### config.mk
export PLATFORM = asap7
export DESIGN_NAME = memory_access_stage
export DESIGN_NICKNAME = d
export VERILOG_FILES = /design/src/rtl/pipe_pkg.sv /design/src/rtl/mem_timeout_counter.sv /design/src/rtl/memory_access_stage.sv
export SDC_FILE = /design/constraint.sdc
export NUM_CORES = 1
export LEC_CHECK = 0
export BUFFER_PORTS_ARGS = -buffer_cell BUFx3_ASAP7_75t_R
export CAP_MARGIN = 20
export CORE_MARGIN = 1.5
export CORE_UTILIZATION = 55
export CORNER = BC
export DETAILED_ROUTE_END_ITERATION = 7
export PLACE_DENSITY = 0.84
export SLEW_MARGIN = 25
export SYNTH_ARGS = -nofsm -noshare
export SYNTH_HDL_FRONTEND = slang
export SYNTH_SLANG_ARGS = --single-unit
### constraint.sdc
# times in ps, capacitances in fF
create_clock -name clk -period 244 [get_ports clk]
set_input_delay 24.4 -clock clk [delete_from_list [all_inputs] [get_ports clk]]
set_output_delay 24.4 -clock clk [all_outputs]
set_load 2 [all_outputs]
### src/rtl/pipe_pkg.sv
// Shared pipeline definitions: opcode encodings, stage-4 FSM states and the
// stage-latch payload carried from stage 3 into stage 4.
package pipe_pkg;

    localparam int unsigned DATA_W  = 32;
    localparam int unsigned OPC_MSB = 31;
    localparam int unsigned OPC_LSB = 26;
    localparam int unsigned OPC_W   = OPC_MSB - OPC_LSB + 1;

    localparam logic [OPC_W-1:0] OPC_LOAD  = 6'b100011;
    localparam logic [OPC_W-1:0] OPC_STORE = 6'b101011;

    typedef enum logic [1:0] {
        ST_IDLE = 2'd0,
        ST_BUSY = 2'd1,
        ST_DONE = 2'd2
    } state_t;

    typedef struct packed {
        logic [DATA_W-1:0] ir;
        logic [DATA_W-1:0] pc;
        logic [DATA_W-1:0] z;
        logic [DATA_W-1:0] md;
    } stage_regs_t;

    function automatic logic is_mem_op(input logic [OPC_W-1:0] opc);
        return (opc == OPC_LOAD) || (opc == OPC_STORE);
    endfunction

endpackage

### src/rtl/mem_timeout_counter.sv
// Counts BUSY cycles without an ack; expire_c flags the last allowed cycle.
module mem_timeout_counter #(
    parameter int unsigned TIMEOUT = 16,
    parameter int unsigned CNT_W   = 5
) (
    input  logic clk,
    input  logic reset,
    input  logic clear,
    input  logic enable,
    output logic expire_c
);

    logic [CNT_W-1:0] cnt_q, cnt_d;

    always_comb begin
        cnt_d = cnt_q;
        if (clear) begin
            cnt_d = '0;
        end else if (enable) begin
            cnt_d = cnt_q + CNT_W'(1);
        end
    end

    always_ff @(posedge clk) begin
        if (reset) begin
            cnt_q <= '0;
        end else begin
            cnt_q <= cnt_d;
        end
    end

    assign expire_c = (cnt_q == CNT_W'(TIMEOUT - 1));

endmodule

### src/rtl/memory_access_stage.sv
// Pipeline stage 4: performs loads/stores over a req/ack data-memory port and
// registers the stage-4 latches for writeback, stalling stage 3 while busy.
module memory_access_stage
    import pipe_pkg::*;
#(
    parameter int unsigned TIMEOUT = 16,
    parameter int unsigned CNT_W   = 5
) (
    input  logic              clk,
    input  logic              reset,
    input  logic [DATA_W-1:0] ir3_output,
    input  logic [DATA_W-1:0] pc3_output,
    input  logic [DATA_W-1:0] z3_output,
    input  logic [DATA_W-1:0] md3_output,
    input  logic              valid3,
    output logic              stall,
    output logic [DATA_W-1:0] ir4_output,
    output logic [DATA_W-1:0] pc4_output,
    output logic [DATA_W-1:0] z4_output,
    output logic [DATA_W-1:0] md4_output,
    output logic [DATA_W-1:0] read_data,
    output logic              valid4,
    output logic              mem_req,
    output logic              mem_we,
    output logic [DATA_W-1:0] mem_addr,
    output logic [DATA_W-1:0] mem_wdata,
    input  logic [DATA_W-1:0] mem_rdata,
    input  logic              mem_ack,
    output logic              misalign_err,
    output logic              bus_err
);

    state_t            state_q, state_d;
    stage_regs_t       lat_q, lat_d;
    stage_regs_t       s4_q, s4_d;
    logic [DATA_W-1:0] rdata_q, rdata_d;
    logic              valid4_q, valid4_d;
    logic              mem_req_q, mem_req_d;
    logic              mem_we_q, mem_we_d;
    logic              misalign_q, misalign_d;
    logic              bus_err_q, bus_err_d;

    logic              cnt_clear_c;
    logic              cnt_en_c;
    logic              cnt_expire_c;
    logic [OPC_W-1:0]  opc3_c;
    stage_regs_t       in3_c;

    assign opc3_c = ir3_output[OPC_MSB:OPC_LSB];
    assign in3_c  = {ir3_output, pc3_output, z3_output, md3_output};

    mem_timeout_counter #(
        .TIMEOUT (TIMEOUT),
        .CNT_W   (CNT_W)
    ) u_timeout (
        .clk      (clk),
        .reset    (reset),
        .clear    (cnt_clear_c),
        .enable   (cnt_en_c),
        .expire_c (cnt_expire_c)
    );

    // Next-state and register updates; the status pulses default low each cycle.
    always_comb begin
        state_d     = state_q;
        lat_d       = lat_q;
        s4_d        = s4_q;
        rdata_d     = rdata_q;
        mem_req_d   = mem_req_q;
        mem_we_d    = mem_we_q;
        valid4_d    = 1'b0;
        misalign_d  = 1'b0;
        bus_err_d   = 1'b0;
        cnt_clear_c = 1'b0;
        cnt_en_c    = 1'b0;

        case (state_q)
            ST_IDLE: begin
                if (valid3) begin
                    if (!is_mem_op(opc3_c)) begin
                        s4_d     = in3_c;
                        rdata_d  = '0;
                        valid4_d = 1'b1;
                    end else if (z3_output[1:0] != 2'b00) begin
                        misalign_d = 1'b1;
                    end else begin
                        lat_d       = in3_c;
                        mem_req_d   = 1'b1;
                        mem_we_d    = (opc3_c == OPC_STORE);
                        cnt_clear_c = 1'b1;
                        state_d     = ST_BUSY;
                    end
                end
            end
            ST_BUSY: begin
                // An ack in the final allowed cycle still completes the access.
                if (mem_ack) begin
                    mem_req_d = 1'b0;
                    s4_d      = lat_q;
                    rdata_d   = mem_we_q ? '0 : mem_rdata;
                    valid4_d  = 1'b1;
                    state_d   = ST_DONE;
                end else if (cnt_expire_c) begin
                    mem_req_d = 1'b0;
                    bus_err_d = 1'b1;
                    state_d   = ST_IDLE;
                end else begin
                    cnt_en_c = 1'b1;
                end
            end
            ST_DONE: begin
                state_d = ST_IDLE;
            end
            default: begin
                state_d = ST_IDLE;
            end
        endcase
    end

    always_ff @(posedge clk) begin
        if (reset) begin
            state_q    <= ST_IDLE;
            lat_q      <= '0;
            s4_q       <= '0;
            rdata_q    <= '0;
            valid4_q   <= 1'b0;
            mem_req_q  <= 1'b0;
            mem_we_q   <= 1'b0;
            misalign_q <= 1'b0;
            bus_err_q  <= 1'b0;
        end else begin
            state_q    <= state_d;
            lat_q      <= lat_d;
            s4_q       <= s4_d;
            rdata_q    <= rdata_d;
            valid4_q   <= valid4_d;
            mem_req_q  <= mem_req_d;
            mem_we_q   <= mem_we_d;
            misalign_q <= misalign_d;
            bus_err_q  <= bus_err_d;
        end
    end

    assign stall        = (state_q != ST_IDLE);
    assign ir4_output   = s4_q.ir;
    assign pc4_output   = s4_q.pc;
    assign z4_output    = s4_q.z;
    assign md4_output   = s4_q.md;
    assign read_data    = rdata_q;
    assign valid4       = valid4_q;
    assign mem_req      = mem_req_q;
    assign mem_we       = mem_we_q;
    assign mem_addr     = lat_q.z;
    assign mem_wdata    = lat_q.md;
    assign misalign_err = misalign_q;
    assign bus_err      = bus_err_q;

endmodule
==> impl_results.md, run 1 <==
* Final wirelength at 6.067 mm
* Crit-path max cell delay at 59 ps
* Reg2reg start: state_q[1]
* DR vias/cell at 7.508
* Critical path class: flip-flop to flip-flop
* Place WS at 28.14 ps
* Power density over cell area at 14880 nW/um^2
* Die area at 514.2 um^2
* DR WL/cell at between 2 and 2.5 um
* Leak at 184.2 nW
* Setup-failing EPs final at 17
* Largest net degree at the start of global routing at between 80 and 90
* Commonest non-fill, non-tap cell in the layout: BUFx2
* Crit path required time at 310 ps
* Worst skew pair latency at approximately 71 ps
* Fraction of layout cells with a size suffix above 1 at 49.20%
* First-pass GRT wire length at 9.323 mm
* Post-synth cell types at 25
* Std cell rows at 72
* Fill cells at 1585
* Overall routing resource usage at 13.73%
* H-tree Lvls at 2
* Port buffer count at 393
* Reg clk slew, reported paths at 12 ps
* CP dominant cell by count: AO21x1
* Final worst slack at -6.965 ps
* Setup Buffers After CTS at 0
* RSZ-0062 raised after global routing: no
* CTS Buf Count at 36
* Critical path cell sequence: BUFx6f > AO21x1 > OA211x2 > AO21x1
* Clock skew at ~4.7 ps
* Slew Limit Headroom at 21.49%
* Die width at approximately 23 um
* Peak fanout along the critical path at between 70 and 80
* HP Class: primary input to flip-flop
* Routed via count at just under 20000
* Synth Net Count at 1949
* Die height at between 20 and 25 um
* Flops & latches, synth at 300
* Nature of the critical path startpoint: flip-flop
* Commonest cells after routing, fill and taps aside: BUFx2, BUFx3, INVx1
* Syn Inst Count at 1785
* Area of the core at 382.1 um^2
* DRC viols at 0
* Clock Sinks at 300
* F_max at 3985 MHz
* Longest Clk Path Bufs at 3
* Post-route clock period utilization at 102.9%
* Final #Nets at 2586
* Avg Inst Size Synth at around 0.12 um^2
* Crit end category: flip-flop
* HPWL after DPL at roughly 3.7 mm
* Hold Path Sink: ir4_output[27]
* Design Area, Final at 275.3 um^2
* Maxcap violations at 0
* Worst Max-Slew Pin Slew at approximately 250 ps
* Critical path arrival at 317 ps
* R2r endpoint: z4_output[12]
* Mapped Area at approximately 210 um^2
* Drt first pass iters at 4
* Reg2reg path depth at 4
* Congestion Overflow GR at 0
* Setup slack, reg-to-reg at -7 ps
* Fin. max-slew vios at 0
* Vias in the first global route at 17970
* Outcome: finished, violations left
* Starting density of the core at 55.73%
* Sequential-to-total area share from yosys stat at 41.08%
* Hold path depth at 4
* I/O pins at 394
* Placed Area at 237.0 um^2
* Yosys warns at 1
* Failing checks: setup timing
* Synth-to-Final Area Change at 29.27%
* Post-route ant nets at 0
* DR iter-0 viols at 514
* Hold Crit Start: ir3_output[27]
* Gp weighted congestion at around 0.58
* ANT cells at 0
* Peak supply drop at just over 5000 uV
* Slowest CP cell: DFFHQNx3
* CTS tree: done
* Final min period at around 250 ps
* Clock root cell: BUFx4
* Fin. Hold Viols at 0
metrics by stage:
stage	TNS, ps	instances	hold slack [ps]	power (mW)	utilization (%)
2_1_floorplan	0	1785	35.43	2.324	-
4_1_cts	0	2587	1.604	4.087	72.04
5_1_grt	0	2587	0.3914	4.173	72.04
6_report	-65.56	2587	4.677	4.096	72.04
3_3_place_gp	0	2121	36.21	2.515	62.03
3_5_place_dp	0	2121	36.56	2.520	62.03
flip-flops by register name, summed over array words and instances (netlist names):
signal / flops
bus_err: 1
mem_we: 1
mem_req: 1
state_q: 2
mem_addr: 32
md4_output: 32
mem_wdata: 32
z4_output: 32
lat_q: 64
misalign_err: 1
read_data: 32
u_timeout.cnt_q: 5
ir4_output: 32
valid4: 1
pc4_output: 32
layer usage:
metal | wire length [um] | GRT usage (%) | up-vias
M7 | 0 | 0 | -
M6 | 0 | 0 | 0
M5 | 341 | 4.250 | 2
M4 | 867 | 5.453 | 337
M3 | 2933 | 28.24 | 1767
M2 | 1924 | 28.97 | 10030
M1 | - | - | 7286
critical path, delay by kind of cell, from the launching register on:
family / cells / cell delay, ps
AOI/OAI and AO/OA: 3 / 87
DFF: 1 / 59
buffers and inverters: 1 / 24
cell usage after synthesis (all sizes together):
cell,n,area (um^2)
AND2,34,3.033
AND3,10,0.8748
AND4,129,13.17
AND5,33,3.849
AO21,290,25.37
AOI21,7,0.8165
BUF,245,19.49
DFFHQN,300,87.48
INV,303,13.27
NAND2,129,11.28
NAND3,1,0.1604
NOR2,35,3.062
NOR3,1,0.1604
OA21,1,0.1021
OA211,251,29.28
OAI21,2,0.2333
OR2,5,0.4374
OR3,6,0.5249
OR5,3,0.3499
worst max-delay path by stage:
| stage | endpoint | slack [ps] | depth (start not counted) | start |
|---|---|---|---|---|
| after floorplan | lat_q[64] | 56 | 8 | state_q[0] |
| after global placement | mem_addr[19] | 31 | 6 | state_q[1] |
| after detailed placement | mem_wdata[15] | 28 | 6 | state_q[1] |
| after CTS | stall | 2 | 3 | state_q[1] |
| after global routing | stall | 0.8 | 3 | state_q[1] |
| final | z4_output[12] | -7 | 4 | state_q[1] |
report_power, final:
group          switching (mW)  leakage, nW  total [mW]  internal (mW)
registers              0.0174         49.2        1.94           1.92
clock network           0.665         7.07        1.52          0.851
logic                   0.279          128       0.639          0.360
total                   0.962          184        4.10           3.13
cells by family (layout without fill, tap and decap cells):
kind of cell / Yosys count / count (layout) / share of synthesized area (%)
AO/OA/AOI/OAI: 551 / 551 / 26.20
flip-flops: 300 / 300 / 41.08
AND/OR/NAND/NOR: 386 / 386 / 17.33
buffers and inverters: 548 / 1206 / 15.39
what timing repair did:
action / 4_1_cts / 5_1_grt
gates resized for setup: 4 / 0
hold endpoints to repair: 278 / 0
setup endpoints to repair: 1 / 0
hold buffers: 407 / 0
area by class of cell:
type | instances | area, um^2 | share of cell area (%)
flip-flops and latches | 300 | 87.51 | 31.79
well taps | 144 | 4.199 | 1.525
repair buffers | 844 | 68.89 | 25.03
multi-input cells | 937 | 92.86 | 33.73
inverters | 303 | 13.31 | 4.836
clock buffers | 59 | 8.500 | 3.088
(Power assumes the default switching activity.)
==> run 2, diff against run 1 <==
--- a/config.mk
+++ b/config.mk
@@ -8,10 +8,12 @@
 export BUFFER_PORTS_ARGS = -buffer_cell BUFx3_ASAP7_75t_R
 export CAP_MARGIN = 20
 export CORE_MARGIN = 1.5
-export CORE_UTILIZATION = 55
+export CORE_UTILIZATION = 50
 export CORNER = BC
+export CTS_CLUSTER_DIAMETER = 10
 export DETAILED_ROUTE_END_ITERATION = 7
-export PLACE_DENSITY = 0.84
+export PLACE_DENSITY = 0.78
+export RECOVER_POWER = 50
 export SLEW_MARGIN = 25
 export SYNTH_ARGS = -nofsm -noshare
 export SYNTH_HDL_FRONTEND = slang
==> run 2 against run 1 <==
  * Cell count rose by 2.1%
  * The flow still finishes with violations (setup timing)
  * Worst setup slack got worse by 32 ps
  * Core utilization fell by 5.0 points
  * Fmax fell by 11%
  * Largest cell class unchanged
  * Clock skew rose by 1.2 ps
  * Combinational power barely moved
  * Sequential power barely moved
  * Clock-buffer cell count rose by 4
==> impl_results.md, run 2 (synthesis results as in run 1) <==
* First-pass GRT wire length at 9.333 mm
* Critical path arrival at 350 ps
* Area of the core at around 420 um^2
* Worst skew pair latency at 74 ps
* Fin. max-slew vios at 0
* Commonest cells after routing, fill and taps aside: BUFx2, BUFx3, INVx1
* Vias in the first global route at 17950
* Pint at between 3 and 4 mW
* Peak supply drop at 7502 uV
* Routed wire length on M3 at around 3 mm
* Final #Nets at 2629
* Power density over cell area at 14780 nW/um^2
* Number of flip-flops in the largest register at 64
* Die height at 23.64 um
* Final core occ at 67.08%
* Routed via count at 19580
* Wl on M2 at 2.015 mm
* Post-Layout Cell Count at roughly 2600
* Slew Limit Headroom at 15.46%
* Clock root cell: BUFx4
* DR WL/cell at 2.315 um
* DR vias/cell at about 7.4
* Drt first pass iters at 4
* Reg power frac at 47.0%
* DR iter-0 viols at approximately 600
* Maxcap violations at 0
* Clock power frac at between 30% and 40%
* Nature of the critical path startpoint: flip-flop
* Crit end category: flip-flop
* Post-route clock period utilization at 116.2%
* Overall routing resource usage at about 13%
* Gp weighted congestion at between 0.5 and 0.6
* CTS Buf Count at 37
* F_max at 3528 MHz
* Die width at 23.64 um
* Reg2reg start: state_q[1]
* Setup-failing EPs final at 67
* R2r endpoint: md4_output[4]
* ANT cells at 0
* Hold Path Sink: read_data[10]
* Port buffer count at 393
* Leak at 188.4 nW
* Largest net degree at the start of global routing at 163
* Clock Sinks at 300
* Switch Pwr at 0.9974 mW
* Final min period at around 280 ps
* Commonest non-fill, non-tap cell in the layout: BUFx2
* Outcome: finished, violations left
* Congestion Overflow GR at 0
* H-tree Lvls at 2
* Net Sw Frac at roughly a quarter
* Fin Hold WS at 5.049 ps
* Hold path depth at 5
* Fraction of layout cells with a size suffix above 1 at 50.40%
* Top reg by flops: lat_q
* Worst Max-Slew Pin Slew at 270.5 ps
* Combinational Power Share at 15.4%
* Std cell rows at 75
* DRC viols at 0
* Final wirelength at approximately 6.1 mm
* Detailed-routed wire length on M4 at slightly below 900 um
* Failing checks: setup timing
* Die area at 558.7 um^2
* Hold Crit Start: mem_rdata[10]
* Clock skew at 5.868 ps
* Peak fanout along the critical path at 85
* Final worst slack at -39.42 ps
* Starting density of the core at roughly half
* Setup slack, reg-to-reg at -39 ps
* Longest Clk Path Bufs at 3
* CTS tree: done
* Setup TNS at -1508 ps
* Reg2reg path depth at 5
* Synth-to-Final Area Change at 31.25%
* Crit path required time at 311 ps
* HP Class: primary input to flip-flop
* Setup crit start: state_q[1]
* HPWL after DPL at around 3.8 mm
* RSZ-0062 raised after global routing: yes
* Post-route ant nets at 0
* Critical path class: flip-flop to flip-flop
* Reg clk slew, reported paths at 12 ps
* Dpl cells at 2140
* Fin. Hold Viols at 0
* I/O pins at 394
[run 2: cell types whose count changed in the layout (fill, tap and decap cells not counted), moves of 4 or more]
cell	delta
BUFx4f	+8
NAND2x1	-4
BUFx12f	+4
BUFx2	+141
BUFx3	-114
NAND2x2	+4
[run 2: power groups by stage]
stage	combinational, mW	sequential, mW	clock, mW
after floorplan	0.330	1.99	0
after global routing	0.660	1.94	1.62
after detailed placement	0.533	2.00	0
final	0.636	1.94	1.56
after global placement	0.530	2.00	0
after CTS	0.646	1.94	1.56
[run 2: metrics by stage]
stage	power, mW	instance area (um^2)	setup slack, ps
CTS	4.142	278.9	8.295
floorplan	2.324	212.9	55.65
finish	4.132	279.5	-39.42
detailed placement	2.529	239.2	17.32
global route	4.220	279.5	-31.86
global placement	2.525	239.2	19.50
[run 2: critical path: stages, from the launching register on]
cell	delay [ps]
DFFHQNx3	57
BUFx8	31
BUFx12f	44
AO21x1	18
OA211x2	26
AO21x1	15
[run 2: layer usage]
layer,vias up,GRT usage [%]
M4,324,5.255
M7,-,0
M2,10220,26.85
M5,6,3.829
M6,0,0
M3,1652,25.32
M1,7378,-
[run 2: final cells by class]
type | count | area [um^2]
Fill cell | 1976 | 137.1
Multi-Input combinational cell | 937 | 93.09
Sequential cell | 300 | 87.52
Timing Repair Buffer | 886 | 72.24
Inverter | 303 | 13.31
Clock buffer | 63 | 8.690
Tap cell | 150 | 4.374
Clock inverter | 3 | 0.2479
[run 2: worst max-delay path by stage]
stage,to,slack (ps),cells past startpoint
2_1_floorplan,lat_q[64],56,8
3_3_place_gp,md4_output[21],19,5
3_5_place_dp,md4_output[24],17,5
4_1_cts,mem_addr[14],8,8
5_1_grt,md4_output[13],-32,5
6_report,md4_output[4],-39,5
[run 2: timing repair]
item | 4_1_cts | 5_1_grt
hold buffers | 423 | 7
hold endpoints to repair | 291 | 7
endpoints found under the setup margin | 0 | 89
resized for setup | 0 | 21
setup buffers | 0 | 3
